[src/rtl/inst_decode_stage.sv]
// Registered decode stage for the 17-opcode ISA (NOP..JML) with a valid/ready handshake on both sides.
// Optional load-use interlock is enabled by defining DEC_HAZARD_EN.
module inst_decode_stage #(
    parameter  int OPC_W  = 5,
    parameter  int RA_W   = 3,
    parameter  int SH_W   = 3,
    parameter  int CNT_W  = 16,
    localparam int INST_W = OPC_W + 3*RA_W + SH_W
) (
    input  logic              clk,
    input  logic              rst,
    input  logic              in_valid,
    output logic              in_ready,
    input  logic [INST_W-1:0] inst_in,
    input  logic              flush,
    output logic              out_valid,
    input  logic              out_ready,
    output logic [RA_W-1:0]   DA,
    output logic [RA_W-1:0]   AA,
    output logic [RA_W-1:0]   BA,
    output logic [SH_W-1:0]   SH,
    output logic [3:0]        FS,
    output logic [1:0]        BS,
    output logic [1:0]        MD,
    output logic              PS,
    output logic              MW,
    output logic              RW,
    output logic              MA,
    output logic              MB,
    output logic              CS,
    output logic              OE,
    output logic              ill_op,
    output logic              ill_seen,
    output logic [CNT_W-1:0]  stall_cnt,
    output logic [CNT_W-1:0]  issue_cnt
);

    localparam logic [OPC_W-1:0] OP_NOP  = OPC_W'(0);
    localparam logic [OPC_W-1:0] OP_ADD  = OPC_W'(1);
    localparam logic [OPC_W-1:0] OP_OUT  = OPC_W'(2);
    localparam logic [OPC_W-1:0] OP_SLT  = OPC_W'(3);
    localparam logic [OPC_W-1:0] OP_AND  = OPC_W'(4);
    localparam logic [OPC_W-1:0] OP_LD   = OPC_W'(5);
    localparam logic [OPC_W-1:0] OP_SBI  = OPC_W'(6);
    localparam logic [OPC_W-1:0] OP_LSL  = OPC_W'(7);
    localparam logic [OPC_W-1:0] OP_IN   = OPC_W'(8);
    localparam logic [OPC_W-1:0] OP_XRI  = OPC_W'(9);
    localparam logic [OPC_W-1:0] OP_ADI  = OPC_W'(10);
    localparam logic [OPC_W-1:0] OP_BZ   = OPC_W'(11);
    localparam logic [OPC_W-1:0] OP_BNZ  = OPC_W'(12);
    localparam logic [OPC_W-1:0] OP_ST   = OPC_W'(13);
    localparam logic [OPC_W-1:0] OP_MOVA = OPC_W'(14);
    localparam logic [OPC_W-1:0] OP_JMP  = OPC_W'(15);
    localparam logic [OPC_W-1:0] OP_JML  = OPC_W'(16);

    logic [OPC_W-1:0] w_opc;
    logic [RA_W-1:0]  w_f_da, w_f_aa, w_f_ba, w_da, w_aa, w_ba;
    logic [SH_W-1:0]  w_sh;
    logic [3:0]       w_fs;
    logic [1:0]       w_bs, w_md;
    logic             w_ps, w_mw, w_rw, w_ma, w_mb, w_cs, w_oe, w_ill;
    logic             w_uses_a, w_uses_b, w_is_ld;
    logic             w_load_en, w_hazard, w_take;

    assign w_opc  = inst_in[INST_W-1 -: OPC_W];
    assign w_f_da = inst_in[INST_W-OPC_W-1 -: RA_W];
    assign w_f_aa = inst_in[INST_W-OPC_W-RA_W-1 -: RA_W];
    assign w_f_ba = inst_in[INST_W-OPC_W-2*RA_W-1 -: RA_W];

    // Instruction decoder: opcode to datapath controls and register-use flags
    always_comb begin
        w_da     = w_f_da;
        w_aa     = w_f_aa;
        w_ba     = '0;
        w_sh     = '0;
        w_fs     = 4'd0;
        w_bs     = 2'd0;
        w_md     = 2'd0;
        w_ps     = 1'b0;
        w_mw     = 1'b0;
        w_rw     = 1'b0;
        w_ma     = 1'b0;
        w_mb     = 1'b0;
        w_cs     = 1'b0;
        w_oe     = 1'b0;
        w_ill    = 1'b0;
        w_uses_a = 1'b1;
        w_uses_b = 1'b0;
        w_is_ld  = 1'b0;
        case (w_opc)
            OP_NOP:  begin w_da = '0; w_aa = '0; w_uses_a = 1'b0; end
            OP_ADD:  begin w_rw = 1'b1; w_fs = 4'd1; w_ba = w_f_ba; w_uses_b = 1'b1; end
            OP_OUT:  begin w_fs = 4'd2; w_oe = 1'b1; w_ba = w_f_ba; w_uses_b = 1'b1; end
            OP_SLT:  begin w_rw = 1'b1; w_fs = 4'd3; w_ba = w_f_ba; w_md = 2'd2; w_uses_b = 1'b1; end
            OP_AND:  begin w_rw = 1'b1; w_fs = 4'd4; w_ba = w_f_ba; w_uses_b = 1'b1; end
            OP_LD:   begin w_rw = 1'b1; w_fs = 4'd5; w_md = 2'd1; w_is_ld = 1'b1; end
            OP_SBI:  begin w_rw = 1'b1; w_fs = 4'd6; w_ba = w_f_ba; w_uses_b = 1'b1; end
            OP_LSL:  begin w_rw = 1'b1; w_fs = 4'd7; w_ba = w_f_ba; w_sh = inst_in[SH_W-1:0]; w_uses_b = 1'b1; end
            OP_IN:   begin w_rw = 1'b1; w_fs = 4'd8; w_uses_a = 1'b0; end
            OP_XRI:  begin w_rw = 1'b1; w_fs = 4'd9; w_ba = w_f_ba; w_mb = 1'b1; w_uses_b = 1'b1; end
            OP_ADI:  begin w_rw = 1'b1; w_fs = 4'd10; w_mb = 1'b1; end
            OP_BZ:   begin w_fs = 4'd11; w_bs = 2'b01; w_mb = 1'b1; w_cs = 1'b1; w_da = '0; end
            OP_BNZ:  begin w_fs = 4'd12; w_bs = 2'b01; w_ps = 1'b1; w_mb = 1'b1; w_cs = 1'b1; w_da = '0; end
            OP_ST:   begin w_mw = 1'b1; w_ba = w_f_ba; w_uses_b = 1'b1; end
            OP_MOVA: begin w_rw = 1'b1; w_fs = 4'd13; end
            OP_JMP:  begin w_bs = 2'b11; w_mb = 1'b1; w_cs = 1'b1; w_da = '0; w_aa = '0; w_uses_a = 1'b0; end
            OP_JML:  begin w_bs = 2'b10; w_rw = 1'b1; w_mb = 1'b1; w_cs = 1'b1; end
            default: begin w_da = '0; w_aa = '0; w_ill = 1'b1; w_uses_a = 1'b0; end
        endcase
    end

    assign w_load_en = !out_valid | out_ready;
    assign in_ready  = w_load_en & !w_hazard & !flush;
    assign w_take    = w_load_en & in_valid & !w_hazard & !flush;

`ifdef DEC_HAZARD_EN
    typedef enum logic {RUN = 1'b0, LDP = 1'b1} hz_state_t;
    hz_state_t        r_state;
    logic [RA_W-1:0]  r_ld_da;
    logic [CNT_W-1:0] r_stall_cnt;

    assign w_hazard = (r_state == LDP) & in_valid &
                      ((w_uses_a & (w_f_aa == r_ld_da)) | (w_uses_b & (w_f_ba == r_ld_da)));
    assign stall_cnt = r_stall_cnt;

    // Load-use tracker: LDP while an LD sits in the output register; a hit inserts one bubble
    always_ff @(posedge clk or posedge rst) begin
        if (rst) begin
            r_state     <= RUN;
            r_ld_da     <= '0;
            r_stall_cnt <= '0;
        end else if (flush) begin
            r_state <= RUN;
        end else if (w_load_en & w_hazard) begin
            r_state <= RUN;
            if (r_stall_cnt != {CNT_W{1'b1}}) begin
                r_stall_cnt <= r_stall_cnt + CNT_W'(1);
            end
        end else if (w_take) begin
            r_state <= w_is_ld ? LDP : RUN;
            r_ld_da <= w_da;
        end
    end
`else
    logic w_unused_hz;
    assign w_unused_hz = &{1'b0, w_uses_a, w_uses_b, w_is_ld};
    assign w_hazard    = 1'b0;
    assign stall_cnt   = '0;
`endif

    logic [RA_W-1:0]  r_da, r_aa, r_ba;
    logic [SH_W-1:0]  r_sh;
    logic [3:0]       r_fs;
    logic [1:0]       r_bs, r_md;
    logic             r_ps, r_mw, r_rw, r_ma, r_mb, r_cs, r_oe, r_ill, r_ill_seen, r_out_valid;
    logic [CNT_W-1:0] r_issue_cnt;

    // Output pipeline register; a flushed or bubbled slot keeps stale controls with out_valid low
    always_ff @(posedge clk or posedge rst) begin
        if (rst) begin
            r_out_valid <= 1'b0;
            r_da <= '0; r_aa <= '0; r_ba <= '0; r_sh <= '0;
            r_fs <= 4'd0; r_bs <= 2'd0; r_md <= 2'd0;
            r_ps <= 1'b0; r_mw <= 1'b0; r_rw <= 1'b0; r_ma <= 1'b0;
            r_mb <= 1'b0; r_cs <= 1'b0; r_oe <= 1'b0; r_ill <= 1'b0;
            r_ill_seen  <= 1'b0;
            r_issue_cnt <= '0;
        end else begin
            if (r_out_valid & out_ready & (r_issue_cnt != {CNT_W{1'b1}})) begin
                r_issue_cnt <= r_issue_cnt + CNT_W'(1);
            end
            if (flush) begin
                r_out_valid <= 1'b0;
            end else if (w_take) begin
                r_out_valid <= 1'b1;
                r_da <= w_da; r_aa <= w_aa; r_ba <= w_ba; r_sh <= w_sh;
                r_fs <= w_fs; r_bs <= w_bs; r_md <= w_md;
                r_ps <= w_ps; r_mw <= w_mw; r_rw <= w_rw; r_ma <= w_ma;
                r_mb <= w_mb; r_cs <= w_cs; r_oe <= w_oe; r_ill <= w_ill;
                if (w_ill) begin
                    r_ill_seen <= 1'b1;
                end
            end else if (w_load_en) begin
                r_out_valid <= 1'b0;
            end
        end
    end

    assign out_valid = r_out_valid;
    assign DA = r_da;  assign AA = r_aa;  assign BA = r_ba;  assign SH = r_sh;
    assign FS = r_fs;  assign BS = r_bs;  assign MD = r_md;
    assign PS = r_ps;  assign MW = r_mw;  assign RW = r_rw;  assign MA = r_ma;
    assign MB = r_mb;  assign CS = r_cs;  assign OE = r_oe;
    assign ill_op    = r_ill;
    assign ill_seen  = r_ill_seen;
    assign issue_cnt = r_issue_cnt;

endmodule

[config.mk]
export PLATFORM = asap7
export DESIGN_NAME = inst_decode_stage
export DESIGN_NICKNAME = d
export VERILOG_FILES = /design/src/rtl/inst_decode_stage.sv
export SDC_FILE = /design/constraint.sdc
export NUM_CORES = 1
export LEC_CHECK = 0
export BUFFER_PORTS_ARGS = -buffer_cell BUFx4_ASAP7_75t_R
export CORE_AREA = 1 1 7 13.1
export CORNER = BC
export CTS_CLUSTER_SIZE = 14
export DETAILED_ROUTE_END_ITERATION = 16
export DIE_AREA = 0 0 8 14.1
export PLACE_DENSITY_LB_ADDON = 0.2
export SETUP_SLACK_MARGIN = 30.0
export SYNTH_ARGS = -nofsm -noshare
export SYNTH_HDL_FRONTEND = slang
export SYNTH_SLANG_ARGS = --single-unit
[constraint.sdc]
# times in ps, capacitances in fF
create_clock -name clk -period 460 [get_ports clk]
set_clock_uncertainty 10 [all_clocks]
set_input_delay 69 -clock clk [delete_from_list [all_inputs] [get_ports clk]]
set_output_delay 69 -clock clk [all_outputs]
set_load 1 [all_outputs]
[asap7_excerpts/config.mk]
# Some lines of asap7/config.mk
# The design's config.mk overrides what is set with ?=.
export DONT_USE_CELLS          = *x1p*_ASAP7* *xp*_ASAP7*
export DONT_USE_CELLS          += SDF* ICG*
export IO_PLACER_H             ?= M4
export IO_PLACER_V             ?= M5
export PLACE_DENSITY ?= 0.60
export MIN_ROUTING_LAYER       ?= M2
export MIN_CLK_ROUTING_LAYER   ?= M4
export MAX_ROUTING_LAYER       ?= M7
[asap7_excerpts/tech.lef]
# Some lines of asap7/lef/asap7_tech_1x_201209.lef
LAYER M2
  TYPE ROUTING ;
  DIRECTION HORIZONTAL ;
  WIDTH 0.018 ;
  PITCH 0.045 0.036 ;
END M2
LAYER M3
  TYPE ROUTING ;
  DIRECTION VERTICAL ;
  PITCH 0.036 ;
  WIDTH 0.018 ;
END M3
LAYER M4
  TYPE ROUTING ;
  DIRECTION HORIZONTAL ;
  PITCH 0.048 ;
  WIDTH 0.024 ;
END M4
LAYER M5
  TYPE ROUTING ;
  DIRECTION VERTICAL ;
  PITCH 0.048 ;
  WIDTH 0.024 ;
END M5
LAYER M6
  TYPE ROUTING ;
  DIRECTION HORIZONTAL ;
  PITCH 0.064 ;
  WIDTH 0.032 ;
END M6
LAYER M7
  TYPE ROUTING ;
  DIRECTION VERTICAL ;
  PITCH 0.064 ;
  WIDTH 0.032 ;
  TYPE ROUTING ;
  DIRECTION VERTICAL ;
END M7
# Some lines of asap7/lef/asap7sc7p5t_28_R_1x_220121a.lef
SITE asap7sc7p5t
  CLASS CORE ;
  SIZE 0.054 BY 0.270 ;
END asap7sc7p5t
[asap7_excerpts/setRC.tcl]
# Some lines of asap7/setRC.tcl
# Resistance in kohm and capacitance in fF, per um of wire. Final timing uses extracted values instead.
set_layer_rc -layer M2 -resistance 4.62311E-02 -capacitance 1.84542E-01
set_layer_rc -layer M3 -resistance 3.63251E-02 -capacitance 1.53955E-01
set_layer_rc -layer M4 -resistance 2.03083E-02 -capacitance 1.89434E-01
set_layer_rc -layer M5 -resistance 1.93005E-02 -capacitance 1.71593E-01
set_layer_rc -layer M6 -resistance 1.18619E-02 -capacitance 1.76146E-01
set_layer_rc -layer M7 -resistance 1.25311E-02 -capacitance 1.47030E-01
set_wire_rc -signal -resistance 3.23151E-02 -capacitance 1.73323E-01
set_wire_rc -clock -resistance 5.13971E-02 -capacitance 1.44549E-01
[asap7_excerpts/cells.lib]
/* An excerpt, not the whole library; the values are those that the flow read. It holds, for a
   selection of cell families, the type with the most total area after synthesis of the first run.
   It also covers part of the worst setup path after layout of the first run. Delay tables are given
   for some arcs of that path, cut to the rows and columns near its slews and loads. Where several
   tables fit an arc's edges, the slowest sets its delay; tables that set no delay on this path are
   left out. All files have the units and conditions of the first. Everything else is left out. */
/* asap7/lib/NLDM/asap7sc7p5t_AO_RVT_FF_nldm_211120.lib.gz */
library (asap7sc7p5t_AO_RVT_FF_nldm_211120) {
  delay_model : table_lookup;
  capacitive_load_unit (1,ff);
  leakage_power_unit : "1pW";
  time_unit : "1ps";
  voltage_unit : "1V";
  nom_temperature : 0;
  nom_voltage : 0.77;
  operating_conditions (PVT_0P77V_0C) {
    process : 1;
    temperature : 0;
    voltage : 0.77;
  }
  lu_table_template (delay_template_7x7_x1) {
    variable_1 : input_net_transition;
    variable_2 : total_output_net_capacitance;
  }
  cell (AO21x1_ASAP7_75t_R) {
    area : 0.08748;
    leakage_power () {
      value : 82.0151;
    }
    pin (Y) {
      direction : output;
      function : "(A1 * A2) + (B)";
    }
    pin (A1) {
      direction : input;
      capacitance : 0.620008;
      rise_capacitance : 0.620008;
      fall_capacitance : 0.611597;
    }
    pin (A2) {
      direction : input;
      capacitance : 0.634173;
      rise_capacitance : 0.634173;
      fall_capacitance : 0.634001;
    }
    pin (B) {
      direction : input;
      capacitance : 0.634463;
      rise_capacitance : 0.626818;
      fall_capacitance : 0.634463;
    }
  }
  cell (AO221x1_ASAP7_75t_R) {
    area : 0.1458;
    pin (Y) {
      direction : output;
      function : "(A1 * A2) + (B1 * B2) + (C)";
      timing () {
        related_pin : "C";
        timing_sense : positive_unate;
        timing_type : combinational;
        when : "(A1 * !A2 * !B1 * !B2)";
        cell_rise (delay_template_7x7_x1) {
          index_1 ("80, 160");
          index_2 ("1.44, 2.88");
          values ( \
            "29.5094, 33.659", \
            "36.3483, 40.6917" \
          );
        }
      }
    }
    pin (A1) {
      direction : input;
      capacitance : 0.524398;
      rise_capacitance : 0.51688;
      fall_capacitance : 0.524398;
    }
    pin (A2) {
      direction : input;
      capacitance : 0.490212;
      rise_capacitance : 0.487368;
      fall_capacitance : 0.490212;
    }
    pin (B1) {
      direction : input;
      capacitance : 0.570435;
      rise_capacitance : 0.570421;
      fall_capacitance : 0.570435;
    }
    pin (B2) {
      direction : input;
      capacitance : 0.537586;
      rise_capacitance : 0.537586;
      fall_capacitance : 0.532511;
    }
    pin (C) {
      direction : input;
      capacitance : 0.534412;
      rise_capacitance : 0.526688;
      fall_capacitance : 0.534412;
    }
  }
}
/* asap7/lib/NLDM/asap7sc7p5t_INVBUF_RVT_FF_nldm_220122.lib.gz */
library (asap7sc7p5t_INVBUF_RVT_FF_nldm_211120) {
  cell (BUFx2_ASAP7_75t_R) {
    area : 0.0729;
    leakage_power () {
      value : 86.9786;
    }
    pin (Y) {
      direction : output;
      function : "A";
    }
    pin (A) {
      direction : input;
      capacitance : 0.577042;
      rise_capacitance : 0.577042;
      fall_capacitance : 0.576706;
    }
  }
  cell (INVx1_ASAP7_75t_R) {
    area : 0.04374;
    leakage_power () {
      value : 32.6162;
    }
    pin (Y) {
      direction : output;
      function : "!A";
    }
    pin (A) {
      direction : input;
      capacitance : 0.683716;
      rise_capacitance : 0.683678;
      fall_capacitance : 0.683716;
    }
  }
}
/* asap7/lib/NLDM/asap7sc7p5t_OA_RVT_FF_nldm_211120.lib.gz */
library (asap7sc7p5t_OA_RVT_FF_nldm_211120) {
  lu_table_template (delay_template_7x7_x1) {
    variable_1 : input_net_transition;
    variable_2 : total_output_net_capacitance;
  }
  cell (OA211x2_ASAP7_75t_R) {
    area : 0.11664;
    pin (Y) {
      direction : output;
      function : "(A1 * B * C) + (A2 * B * C)";
      timing () {
        related_pin : "B";
        timing_sense : positive_unate;
        timing_type : combinational;
        when : "(A1 * !A2 * C)";
        cell_rise (delay_template_7x7_x1) {
          index_1 ("10, 20, 40");
          index_2 ("1.44, 2.88");
          values ( \
            "21.0047, 23.8775", \
            "23.1398, 26.0131", \
            "26.4805, 29.3783" \
          );
        }
      }
    }
    pin (A1) {
      direction : input;
      capacitance : 0.541166;
      rise_capacitance : 0.536639;
      fall_capacitance : 0.541166;
    }
    pin (A2) {
      direction : input;
      capacitance : 0.570419;
      rise_capacitance : 0.570067;
      fall_capacitance : 0.570419;
    }
    pin (B) {
      direction : input;
      capacitance : 0.437017;
      rise_capacitance : 0.437017;
      fall_capacitance : 0.430291;
    }
    pin (C) {
      direction : input;
      capacitance : 0.447261;
      rise_capacitance : 0.447261;
      fall_capacitance : 0.439142;
    }
  }
}
/* asap7/lib/NLDM/asap7sc7p5t_SIMPLE_RVT_FF_nldm_211120.lib.gz */
library (asap7sc7p5t_SIMPLE_RVT_FF_nldm_250407) {
  lu_table_template (delay_template_7x7) {
    variable_1 : input_net_transition;
    variable_2 : total_output_net_capacitance;
  }
  cell (NAND2x1_ASAP7_75t_R) {
    area : 0.08748;
    cell_leakage_power : 73.0228;
    leakage_power () {
      value : 73.0228;
    }
    pin (Y) {
      direction : output;
      function : "(!A) + (!B)";
    }
    pin (A) {
      direction : input;
      capacitance : 1.07898;
      rise_capacitance : 1.07898;
      fall_capacitance : 1.04531;
    }
    pin (B) {
      direction : input;
      capacitance : 1.08055;
      rise_capacitance : 1.07894;
      fall_capacitance : 1.08055;
    }
  }
  cell (NOR2x2_ASAP7_75t_R) {
    area : 0.1458;
    pin (Y) {
      direction : output;
      function : "(!A * !B)";
      timing () {
        related_pin : "B";
        timing_sense : negative_unate;
        timing_type : combinational;
        cell_fall (delay_template_7x7) {
          index_1 ("10, 20, 40");
          index_2 ("2.88, 5.76, 11.52");
          values ( \
            "9.18673, 12.7118, 19.545", \
            "11.553, 15.7468, 22.679", \
            "14.6501, 20.1329, 28.7236" \
          );
        }
      }
    }
    pin (A) {
      direction : input;
      capacitance : 2.10831;
      rise_capacitance : 2.03878;
      fall_capacitance : 2.10831;
    }
    pin (B) {
      direction : input;
      capacitance : 2.22658;
      rise_capacitance : 2.22658;
      fall_capacitance : 2.22236;
    }
  }
}
/* asap7/lib/NLDM/asap7sc7p5t_SEQ_RVT_FF_nldm_220123.lib */
library (asap7sc7p5t_SEQ_RVT_FF_nldm_220123) {
  lu_table_template (delay_template_7x7) {
    variable_1 : input_net_transition;
    variable_2 : total_output_net_capacitance;
  }
  cell (DFFASRHQNx1_ASAP7_75t_R) {
    area : 0.37908;
    leakage_power () {
      value : 190.671;
    }
    pin (QN) {
      direction : output;
      function : "IQN";
      timing () {
        related_pin : "CLK";
        timing_sense : non_unate;
        timing_type : rising_edge;
        cell_fall (delay_template_7x7) {
          index_1 ("5, 10, 20");
          index_2 ("2.88, 5.76");
          values ( \
            "46.7566, 56.3899", \
            "48.2945, 57.9249", \
            "51.0991, 60.73" \
          );
        }
      }
    }
    pin (CLK) {
      direction : input;
      capacitance : 0.503152;
      rise_capacitance : 0.503152;
      fall_capacitance : 0.502958;
    }
    pin (D) {
      direction : input;
      capacitance : 0.623429;
      rise_capacitance : 0.623429;
      fall_capacitance : 0.620511;
    }
    pin (RESETN) {
      direction : input;
      capacitance : 0.802909;
      rise_capacitance : 0.802909;
      fall_capacitance : 0.800303;
    }
    pin (SETN) {
      direction : input;
      capacitance : 1.16446;
      rise_capacitance : 1.16211;
      fall_capacitance : 1.16446;
    }
    ff (IQN,IQNN) {
      clear : "!SETN";
      clocked_on : "CLK";
      next_state : "!D";
      preset : "!RESETN";
    }
  }
}
## Word level (Yosys, flattened, before mapping)

Cells that the tools add are included.
W data, S select, Z words.

- Reduce and logical (&&, ||, !) cells: 14
- Muxes and demuxes: 17
- Add/subtract/negate cells: 1
- Equality and inequality tests: 17
- Bitwise gates (word level): 8

Operators with widths:

| kind | number |
|---|---|
| $pmux W4 S13 | 1 |
| $eq A5 B4 Y1 const B | 8 |
| $eq A5 B3 Y1 const B | 4 |
| $reduce_or A17 Y1 | 1 |
| $add A16 B1 Y16 const B | 1 |
| $ne A16 B16 Y1 const B | 1 |
| $reduce_or A15 Y1 | 1 |
| $reduce_or A13 Y1 | 1 |
| $mux W3 | 4 |
| $reduce_or A11 Y1 | 1 |
| $eq A5 B2 Y1 const B | 2 |
| $mux W1 | 10 |
| $reduce_or A8 Y1 | 1 |
| $pmux W2 S3 | 1 |
| $reduce_or A6 Y1 | 1 |
| $and A1 B1 Y1 | 5 |
| $eq A5 B1 Y1 const B | 1 |
| $eq A5 B5 Y1 const B | 1 |
| $logic_not A5 Y1 | 1 |
| $pmux W2 S2 | 1 |
| $reduce_or A4 Y1 | 1 |
| $reduce_and A3 Y1 | 1 |
| $reduce_bool A3 Y1 | 1 |
| $logic_not A1 Y1 | 2 |
| 4 further kinds | 5 |

- Input port bits: 22
- Logic and storage cells: 74
- Register bits after elaboration: 45
- Output and inout port bits: 63

## Depth between registers and ports, before layout

Gate-level depths: netlist of the first run.

- Word-level depth: 6
- Depth in mapped cells: 6
- Mapped depth without buffers: 5

## Worst setup path before layout of the first run

OpenSTA, ideal clock, no wires.

- Path kind: in2reg
- Start: input out_ready
- End: register r_bs[1] (netlist: BS[1])
- Path buffers: 1
- Data arrival time: 176.9 ps
- Setup time: 15.1 ps
- Stages: 6
- Setup slack: 257.9 ps
- Data required time: 434.9 ps
- Cells stage by stage: NOR2x1 NOR2x2 AND2x2 BUFx3 OA211x2 AOI21x1

- Cells in the longest elaborated chain, start to end: 4

RTL lines:

| item | RTL line | source |
|---|---|---|
| from (decl) | 17 | `input logic out_ready,` |
| $or A1 B1 Y1 | 112 | `assign w_load_en = !out_valid \| out_ready;` |
| $and A1 B1 Y1 (2 in a row) | 114 | `assign w_take = w_load_en & in_valid & !w_hazard & !flush;` |
| $reduce_and A2 Y1 (no source line) | -- |  |
| to (signal assigned) | 177 | `r_fs <= w_fs; r_bs <= w_bs; r_md <= w_md;` |
| to (decl) | 154 | `logic [1:0] r_bs, r_md;` |

No other way between the ends.
A chain may end at the register's enable or synchronous reset.

## Final worst setup path of the first run

- Start: register r_out_valid (netlist: out_valid)
- End: register r_da[1] (netlist: DA[1])

- Cells in the longest elaborated chain, start to end: 5

RTL lines:

| item | RTL line | source |
|---|---|---|
| from (decl) | 155 | `logic r_ps, r_mw, r_rw, r_ma, r_mb, r_cs, r_oe, r_ill, r_ill_seen, r_out_valid;` |
| from (signal assigned) | 161 | `r_out_valid <= 1'b0;` |
| from (signal assigned) | 173 | `r_out_valid <= 1'b0;` |
| from (signal assigned) | 175 | `r_out_valid <= 1'b1;` |
| $logic_not A1 Y1 | 112 |  |
| $or A1 B1 Y1 | 112 |  |
| $and A1 B1 Y1 (2 in a row) | 114 |  |
| $reduce_and A2 Y1 (no source line) | -- |  |
| to (signal assigned) | 176 | `r_da <= w_da; r_aa <= w_aa; r_ba <= w_ba; r_sh <= w_sh;` |
| to (decl) | 151 | `logic [RA_W-1:0] r_da, r_aa, r_ba;` |

No other way between the ends.

## Use of the excerpt's cells after synthesis of the first run

Instances and area:

| cell type | number | total area (um^2) |
|---|---|---|
| DFFASRHQNx1 | 45 | 17.059 |
| INVx1 | 55 | 2.406 |
| BUFx2 | 25 | 1.822 |
| AO21x1 | 20 | 1.750 |
| NAND2x1 | 15 | 1.312 |
| OA211x2 | 6 | 0.700 |
| AO221x1 | 1 | 0.146 |
| NOR2x2 | 1 | 0.146 |
| types not in the excerpt (28) | 95 | 10.789 |
| all cells | 263 | 36.129 |

## Cell delays on the worst setup path of the routed design of the first run

Loads are pin plus wire capacitance. Wire resistance can move a delay away from a plain table lookup.

- Path kind: reg2reg
- Clock arrival at the launching flip-flop: 42.4 ps

Arcs:

| cell type | arc | transitions | input wire delay (ps) | input slew (ps) | load (fF) | arc delay (ps) | arrival at the output (ps) |
|---|---|---|---|---|---|---|---|
| DFFASRHQNx1 | CLK -> QN | rise -> fall | 0.0 | 18.6 | 5.69 | 59.9 | 102.3 |
| NOR2x1 | A -> Y | fall -> rise | 0.3 | 41.3 | 3.03 | 20.2 | 122.9 |
| NOR2x2 | B -> Y | rise -> fall | 0.2 | 25.8 | 4.72 | 15.2 | 138.3 |
| NAND2x1 | B -> Y | fall -> rise | 0.4 | 19.0 | 22.71 | 66.2 | 204.9 |
| AO221x1 | C -> Y | rise -> rise | 4.2 | 149.9 | 1.62 | 36.0 | 245.0 |
| OA211x2 | B -> Y | rise -> rise | 0.1 | 15.9 | 0.66 | 20.7 | 265.8 |

- Data arrival time: 265.9 ps
- Data required time: 480.1 ps
- Setup slack: 214.2 ps

==> results of run 1 <==
[area by class of cell]
type                    count  share of cell area (%)
flip-flops and latches     45                   36.11
clock buffers               8                   2.222
tie cells                  62                   5.741
well taps                  88                   5.432
repair buffers             68                   14.66
multi-input cells         134                   30.74
inverters                  55                   5.093
[cells by family after synthesis]
| kind of cell | share of synthesized area (%) |
|---|---|
| AOI/OAI and AO/OA | 16.14 |
| xor gates and xnor gates | 4.197 |
| buffers and inverters | 12.35 |
| DFF | 47.22 |
| other | 0.2421 |
| and+or+nand+nor | 19.85 |
[sequential cells by signal (all words and copies together), names as in the netlist, 2 cells and up]
| signal | flops |
|---|---|
| SH | 3 |
| issue_cnt | 16 |
| AA | 3 |
| BS | 2 |
| DA | 3 |
| FS | 4 |
| MD | 2 |
| BA | 3 |
[worst max-delay path: stages, from the launching register on]
cell	delay (ps)
DFFASRHQNx1	60
NOR2x1	20
NOR2x2	15
NAND2x1	66
AO221x1	36
OA211x2	21
[power breakdown]
group / switching [uW] / internal, uW
registers: 17.9 / 135
logic: 51.6 / 68.5
clock network: 47.1 / 58.1
total: 117 / 262
[per-stage QoR]
step | cell area [um2] | hold slack, ps | total power (uW) | setup WS, ps
4_1_cts | 47.24 | 28.14 | 379.9 | 215.7
2_1_floorplan | 38.75 | 26.03 | 231.5 | 257.9
6_report | 47.24 | 28.22 | 378.4 | 214.2
3_3_place_gp | 46.19 | 27.78 | 275.2 | 198.9
5_1_grt | 47.24 | 29.03 | 390.1 | 207.2
3_5_place_dp | 46.19 | 27.72 | 276.7 | 194.3
[Yosys cell counts, drive strengths merged]
cell type / count / area (um2)
INV: 55 / 2.406
DFFASRHQN: 45 / 17.06
BUF: 27 / 2.056
AO21: 20 / 1.750
NAND2: 16 / 1.458
AO22: 10 / 1.312
OR3: 10 / 1.006
NOR2: 9 / 0.8456
XNOR2: 9 / 1.516
AND2: 7 / 0.6124
OR4: 7 / 0.7436
AND3: 6 / 0.5249
OA211: 6 / 0.6998
OA21: 6 / 0.6124
AOI21: 5 / 0.5832
OAI21: 5 / 0.5832
AND4: 4 / 0.4082
OR2: 4 / 0.3791
OR5: 3 / 0.3499
AND5: 2 / 0.2333
NOR3: 2 / 0.4520
AO221: 1 / 0.1458
AOI22: 1 / 0.1458
NAND3: 1 / 0.1604
TIEHI: 1 / 0.04374
TIELO: 1 / 0.04374
[final timing paths]
kind | slack, ps | cells after the start | end | startpoint
max | 214 | 5 | DA[1]$_DFFE_PP0P_ | out_valid$_DFFE_PP0P_
min | 28 | 1 | ill_seen$_DFFE_PP0P_ | ill_seen$_DFFE_PP0P_
min reg2reg | 28 | 1 | ill_seen$_DFFE_PP0P_ | ill_seen$_DFFE_PP0P_
max reg2reg | 214 | 5 | DA[1]$_DFFE_PP0P_ | out_valid$_DFFE_PP0P_
max in group asynchronous | 366 | 3 | issue_cnt[11]$_DFFE_PP0P_ | rst
min in group asynchronous | 51 | 3 | BS[0]$_DFFE_PP0P_ | rst
[layer usage]
metal,GRT usage (%),vias up,wire [um]
M7,0,-,0
M6,0,0,0
M5,3.723,0,37
M4,3.492,45,72
M3,14.77,176,321
M2,16.23,1375,239
M1,-,978,-
==> impl_results.md, run 1 <==
- Status: complete, no violations
- Yosys reg bits: 45
- Largest net degree at the start of global routing: 46
- Register area share after synthesis: 47.22%
- Post-DP HPWL: 519.7 um
- Multi-input logic area: 14.52 um2
- Drt first-iter violations: 62
- Min Tclk post-route: 245.8 ps
- CTS Buf Count: 5
- Hold Vio Cnt, Final: 0
- Tcrit/Tclk final: 53.43%
- Post-CTS Resized: 0
- Synth Cell Area: 36.13 um2
- Fin. max-slew vios: 0
- Setup violations, final: 0
- Ratio of cells with drive above 1 in the final layout: 30.38%
- Max rail drop VDD: 0.002134 V
- Dpl cells: 452
- Number of global-route vias before repair: 2514
- Die Y: 14.10 um
- YS warnings: 1
- DR DRC count: 0
- Vias/cell: 5.596
- Post-CTS Setup Bufs: 0
- Post-route ant nets: 0
- Clock-pin slew on the worst setup and hold paths: 19 ps
- Global-route wire length before repair: 1.129 mm
- Slew HR: 53.02%
- DR pass1 iterations: 3
- Critical path type: flip-flop to flip-flop
- Cell Pwr Density: 8010 nW/um2
- Commonest non-fill, non-tap cell in the layout: BUFx4
- Worst setup SP type: flip-flop
- Setup TNS: 0 ps
- Vias: 2574
- Crit path arrival time: 266 ps
- Synth unique cells: 36
- Gr usage total: 7.731%
- Root Driver: BUFx4
- Max Cap Violations: 0
- Die X: 8 um
- Fin nets: 393
- Most frequent cells in the layout: 72 x BUFx4, 55 x INVx1, 45 x DFFASRHQNx1, 45 x TIEHIx1, 20 x AO21x1
- Syn avg cell area: 0.1374 um2
- Initial core utilization: 51.20%
- Die area: 112.8 um2
- Avg WL per Cell: 1.459 um
- Clk Latency, worst-skew pair: 43 ps
- Leak Pwr: 0.02328 uW
- Clock sink count: 45
- Synth Instances: 263
- FP Rows: 44
- Reg area: 17.06 um2
- GR Overflow Total: 0
- IO Pins: 85
- Worst slew pin tran: 150.3 ps
- GP Congestion: 0.5335
- Area growth syn-to-layout: 30.75%
- H-Tree Depth: 2
- CTS tree: done
- Critical path peak fanout: 29
- CORE AREA: 70.57 um2
- Post-Layout Cell Count: 460
- F_max: 4.069 GHz
- CP endpoint kind: flip-flop
- Ant. Diodes: 0
- Cts hold-fix bufs: 0
- WP data required: 480 ps
- Buffers on Ports: 67
- Clk buf depth: 2
- RSZ-0062 raised after global routing: no
- Filler cell count: 400
- Routed wire length: 671 um
- Worst min path class: flip-flop to flip-flop
- Fin util: 66.94%
Note: power is estimated with default switching activity, not from simulation.
==> run 2, diff against run 1 <==
- CORE_AREA: 1 1 7 13.1 -> 1 1 7.3 13.6
- DIE_AREA: 0 0 8 14.1 -> 0 0 8.3 14.6
- clock period: 460 -> 220 ps (I/O delays scaled with it)
==> run 2 against run 1 <==
Non-clock buffer count up 36; final cell count up 8.7%; highest routed layer unchanged; the flow now finishes with violations (hold timing); final area grew 6.9%; critical endpoint is now issue_cnt[13]$_DFFE_PP0P_; critical path depth unchanged; utilization is 2.0 points lower; register-to-register slack lost 190 ps; global-route usage is 0.41 points higher; critical path type unchanged.
==> impl_results.md, run 2 (synthesized netlist as in run 1, its figures left out) <==
- GR Overflow Total: 0
- Multi-input logic area: 14.67 um2
- Worst reg2reg path depth: 5
- DR DRC count: 0
- Area growth syn-to-layout: 39.75%
- Clock-pin slew on the worst setup and hold paths: 19 ps
- DR pass1 iterations: 2
- Largest net degree at the start of global routing: 46
- Critical path peak fanout: 3
- Status: finished with violations
- F_max: 5.214 GHz
- Ratio of cells with drive above 1 in the final layout: 37.01%
- Max rail drop VDD: 0.004700 V
- Cell Pwr Density: 16270 nW/um2
- Global-route wire length before repair: 1.235 mm
- Finished Cell Area: 50.49 um2
- Gr usage total: 8.145%
- DR WL M3: 442 um
- Die area: 121.2 um2
- CTS tree: done
- Routed wire length: 776 um
- WP data required: 241 ps
- Initial core utilization: 46.44%
- Flop2flop setup slack: 28 ps
- RSZ-0062 raised after global routing: yes
- Worst reg2reg startpoint: issue_cnt[8]$_DFFE_PP0P_
- Leak Pwr: 0.02669 uW
- Failing checks: hold timing
- Buffers on Ports: 67
- GP Congestion: 0.5504
- WL M2: 218 um
- CTS Buf Count: 5
- Vias: 2763
- Dpl cells: 464
- Vias/cell: 5.526
- Number of flip-flops in the largest register: 16
- Clk buf depth: 2
- CORE AREA: 77.80 um2
- Setup TNS: 0 ps
- WHS: -0.02572 ps
- Ant. Diodes: 0
- Min Tclk post-route: 191.8 ps
- Max stage delay on crit path: 46 ps
- Worst slew pin tran: 85.74 ps
- Avg WL per Cell: 1.552 um
- Tcrit/Tclk final: 87.19%
- Drt first-iter violations: 49
- Max Cap Violations: 0
- Clock sink count: 45
- Reg area: 17.06 um2
- Crit path arrival time: 213 ps
- Die X: 8.300 um
- FP Rows: 46
- H-Tree Depth: 2
- Post-Layout Cell Count: 500
- Worst setup SP type: flip-flop
- Most frequent cells in the layout: 71 x BUFx4, 54 x INVx1, 45 x DFFASRHQNx1, 45 x TIEHIx1, 25 x BUFx3
- IO Pins: 85
- Setup violations, final: 0
- Commonest non-fill, non-tap cell in the layout: BUFx4
- Critical path type: flip-flop to flip-flop
- Critical Path Source: issue_cnt[8]$_DFFE_PP0P_
- Die Y: 14.60 um
- Slowest stage cell, crit path: DFFASRHQNx1
- Slew HR: 73.21%
- Root Driver: BUFx4
- Highest metal used: M5
- Fin. max-slew vios: 0
- Area post-placement: 47.12 um2
- M4 wire length: 68 um
- Clk Latency, worst-skew pair: 42 ps
- Pwr Total: 821.4 uW
- Worst min path class: input port to asynchronous set/reset pin
- CP endpoint kind: flip-flop
- Fin nets: 429
- Crit path cell chain: OR4x2 > BUFx6f > OR3x2 > OR5x1 > XNOR2x1
- Reg2reg end: issue_cnt[13]$_DFFE_PP0P_
- Filler cell count: 468
- Hold Vio Cnt, Final: 2
- Post-route ant nets: 0
- Number of global-route vias before repair: 2656
- Post-DP HPWL: 616.7 um
-- run 2: changes by cell type in the layout (fill, tap and decap cells not counted), moves of 2 or more --
cell    previous run  this run
BUFx3              1        25
INVx3              0         2
BUFx6f             0         2
BUFx2              1        10
-- run 2: worst max path at each step --
stage | to | depth (start not counted)
global route | issue_cnt[10]$_DFFE_PP0P_ | 5
global placement | issue_cnt[7]$_DFFE_PP0P_ | 5
floorplan | issue_cnt[7]$_DFFE_PP0P_ | 5
detailed placement | issue_cnt[7]$_DFFE_PP0P_ | 5
finish | issue_cnt[13]$_DFFE_PP0P_ | 5
CTS | issue_cnt[10]$_DFFE_PP0P_ | 5
-- run 2: worst max-delay path, delay by kind of cell (launching register included) --
family | cells | cell delay, ps
xor+xnor | 1 | 11
flops | 1 | 46
simple gates | 3 | 98
buf+inv | 1 | 15
-- run 2: final cells by class --
cell class                 count  area share, %
tie                           62          5.371
clock buffer                   6          1.473
tap                           92          5.313
clock inverter                 2         0.2888
inverter                      55          4.794
multi-input combinational    134          29.05
timing repair buffer         104          19.92
sequential                    45          33.79
-- run 2: timing repair --
action / in CTS / in global routing
endpoints found under the hold margin: 10 / 0
setup endpoints to repair: 9 / 22
setup buffers: 9 / 9
pin swaps: 6 / 4
hold buffers: 10 / 0
resized for setup: 0 / 4
-- run 2: report_power, final --
part           switching (uW)  internal (uW)
clock                     103           90.1
combinational             136            186
sequential               23.2            282
-- run 2: routing by layer --
metal  up-vias  track usage (%)
M1        1051                -
M2        1488            13.95
M3         170            18.40
M4          54            3.300
M5           0            3.868
M6           0                0
M7           -                0
-- run 2: through the flow --
stage          setup slack [ps]  utilization [%]
2_1_floorplan             23.03                -
3_3_place_gp              21.95            60.57
3_5_place_dp              19.47            60.57
4_1_cts                   26.13            63.74
5_1_grt                   25.35            64.90
6_report                  28.19            64.90
==> run 3, diff against run 2 <==
- CORE_AREA: 1 1 7.3 13.6 -> 1 1 7 13.1
- DIE_AREA: 0 0 8.3 14.6 -> 0 0 8 14.1
- clock period: 220 -> 225 ps (I/O delays scaled with it)
==> run 3 against run 2 <==
The run now ends clean; register-to-register slack improved by 4 ps; fmax is 0.33% lower; setup slack improved by 4.4 ps; wire length decreased by 6.1%; critical path type unchanged.
==> impl_results.md, run 3 (synthesized netlist as in run 1, its figures left out) <==
- Status: complete, no violations
- Hold Vio Cnt, Final: 0
- Max rail drop VDD: 0.004961 V
- Buffers on Ports: 67
- DR DRC count: 0
- Vias/cell: 5.492
- Ant. Diodes: 0
- Crit path arrival time: 213 ps
- Post-DP HPWL: 558.5 um
- Slew HR: 66.51%
- Final worst slack: 32.55 ps
- Root Driver: BUFx4
- Place WS: 20.34 ps
- CTS Buf Count: 5
- GR Overflow Total: 0
- CTS tree: done
- Clk Latency, worst-skew pair: 43 ps
- Ratio of cells with drive above 1 in the final layout: 35.57%
- Routed wire length: 729 um
- Gr usage total: 8.447%
- Avg WL per Cell: 1.488 um
- Setup violations, final: 0
- Commonest non-fill, non-tap cell in the layout: BUFx4
- Tcrit/Tclk final: 85.53%
- WL M2: 249 um
- Leak Pwr: 0.02589 uW
- Clock-pin slew on the worst setup and hold paths: 18 ps
- DR pass1 iterations: 4
- Area growth syn-to-layout: 37.49%
- Number of flip-flops in the largest register: 16
- Worst min path class: input port to flip-flop
- Number of global-route vias before repair: 2706
- CP endpoint kind: flip-flop
- Post-route ant nets: 0
- Clk buf depth: 2
- Die X: 8 um
- CORE AREA: 70.57 um2
- Die area: 112.8 um2
- Fin util: 70.39%
- Critical path peak fanout: 4
- Fin nets: 423
- Worst slew pin tran: 107.2 ps
- IO Pins: 85
- Cell Pwr Density: 15770 nW/um2
- Global-route wire length before repair: 1.242 mm
- Filler cell count: 388
- GP Congestion: 0.5144
- F_max: 5.196 GHz
- Max Cap Violations: 0
- Most frequent cells in the layout: 72 x BUFx4, 55 x INVx1, 45 x DFFASRHQNx1, 45 x TIEHIx1, 20 x AO21x1
- Critical path type: flip-flop to flip-flop
- Min Tclk post-route: 192.4 ps
- WP data required: 245 ps
- M4 wire length: 67 um
- RSZ-0062 raised after global routing: yes
- Initial core utilization: 51.20%
- Worst setup SP type: flip-flop
- Clock sink count: 45
- Largest net degree at the start of global routing: 46
- FP Rows: 44
- Vias: 2691
- H-Tree Depth: 2
- Fin. max-slew vios: 0
- Drt first-iter violations: 47
- Setup TNS: 0 ps
- DR WL M3: 364 um
- Die Y: 14.10 um
run 3: cell types whose count changed in the layout (fill, tap and decap cells not counted), sizes merged:
cell / before / now
INV: 57 / 56
BUF: 110 / 105
run 3: power by group:
| part | internal, uW | total, uW | switching [uW] | leakage, uW |
|---|---|---|---|---|
| clock | 81.3 | 176 | 94.2 | 0.000625 |
| sequential | 276 | 299 | 22.2 | 0.00494 |
| combinational | 176 | 309 | 133 | 0.0203 |
| total | 534 | 783 | 249 | 0.0259 |
run 3: area by class of cell:
class,instances,area [um2],share of cell area [%]
clock inverters,1,0.07290,0.1468
repair buffers,98,9.521,19.17
inverters,55,2.406,4.843
well taps,88,2.566,5.166
multi-input cells,134,14.58,29.35
clock buffers,7,0.7582,1.526
flip-flops and latches,45,17.06,34.34
tie cells,62,2.712,5.459
run 3: what timing repair did:
| item | 4_1_cts | 5_1_grt |
|---|---|---|
| hold buffers | 10 | 0 |
| gates resized for setup | 0 | 1 |
| setup buffers | 10 | 5 |
| setup endpoints to repair | 8 | 8 |
| hold endpoints to repair | 10 | 0 |
| pin swaps | 4 | 9 |
run 3: metrics by stage:
step | hold slack [ps] | power [uW] | std cells | instance area, um2
after CTS | 3.343 | 783.4 | 485 | 49.18
final | 4.654 | 783.2 | 490 | 49.67
after detailed placement | 28.19 | 572.2 | 457 | 46.74
after global placement | 27.33 | 568.5 | 457 | 46.74
after floorplan | 25.70 | 473.6 | 323 | 38.81
after global routing | 2.583 | 812.2 | 490 | 49.67
run 3: layer usage:
metal / GRT usage, % / up-vias / part of all wire (%)
M1: - / 1038 / -
M2: 17.12 / 1422 / 34
M3: 17.43 / 179 / 50
M4: 3.024 / 52 / 9.2
M5: 3.798 / 0 / 6.4
M6: 0 / 0 / 0
M7: 0 / - / 0
run 3: worst max-delay path: stages (launching register included):
cell,delay [ps]
DFFASRHQNx1,45
OR4x2,36
BUFx6f,15
OR3x2,25
OR5x1,38
XNOR2x1,11
run 3: worst paths after layout:
check                      slack [ps]                startpoint  depth (start not counted)                        end
min in group asynchronous          14                       rst                          3          SH[0]$_DFFE_PP0P_
min reg2reg                        28            PS$_DFFE_PP0P_                          1             PS$_DFFE_PP0P_
max in group asynchronous         163                       rst                          3   issue_cnt[0]$_DFFE_PP0P_
min                                 5                  in_valid                          2      out_valid$_DFFE_PP0P_
max reg2reg                        33  issue_cnt[5]$_DFFE_PP0P_                          5  issue_cnt[13]$_DFFE_PP0P_
max                                33  issue_cnt[5]$_DFFE_PP0P_                          5  issue_cnt[13]$_DFFE_PP0P_
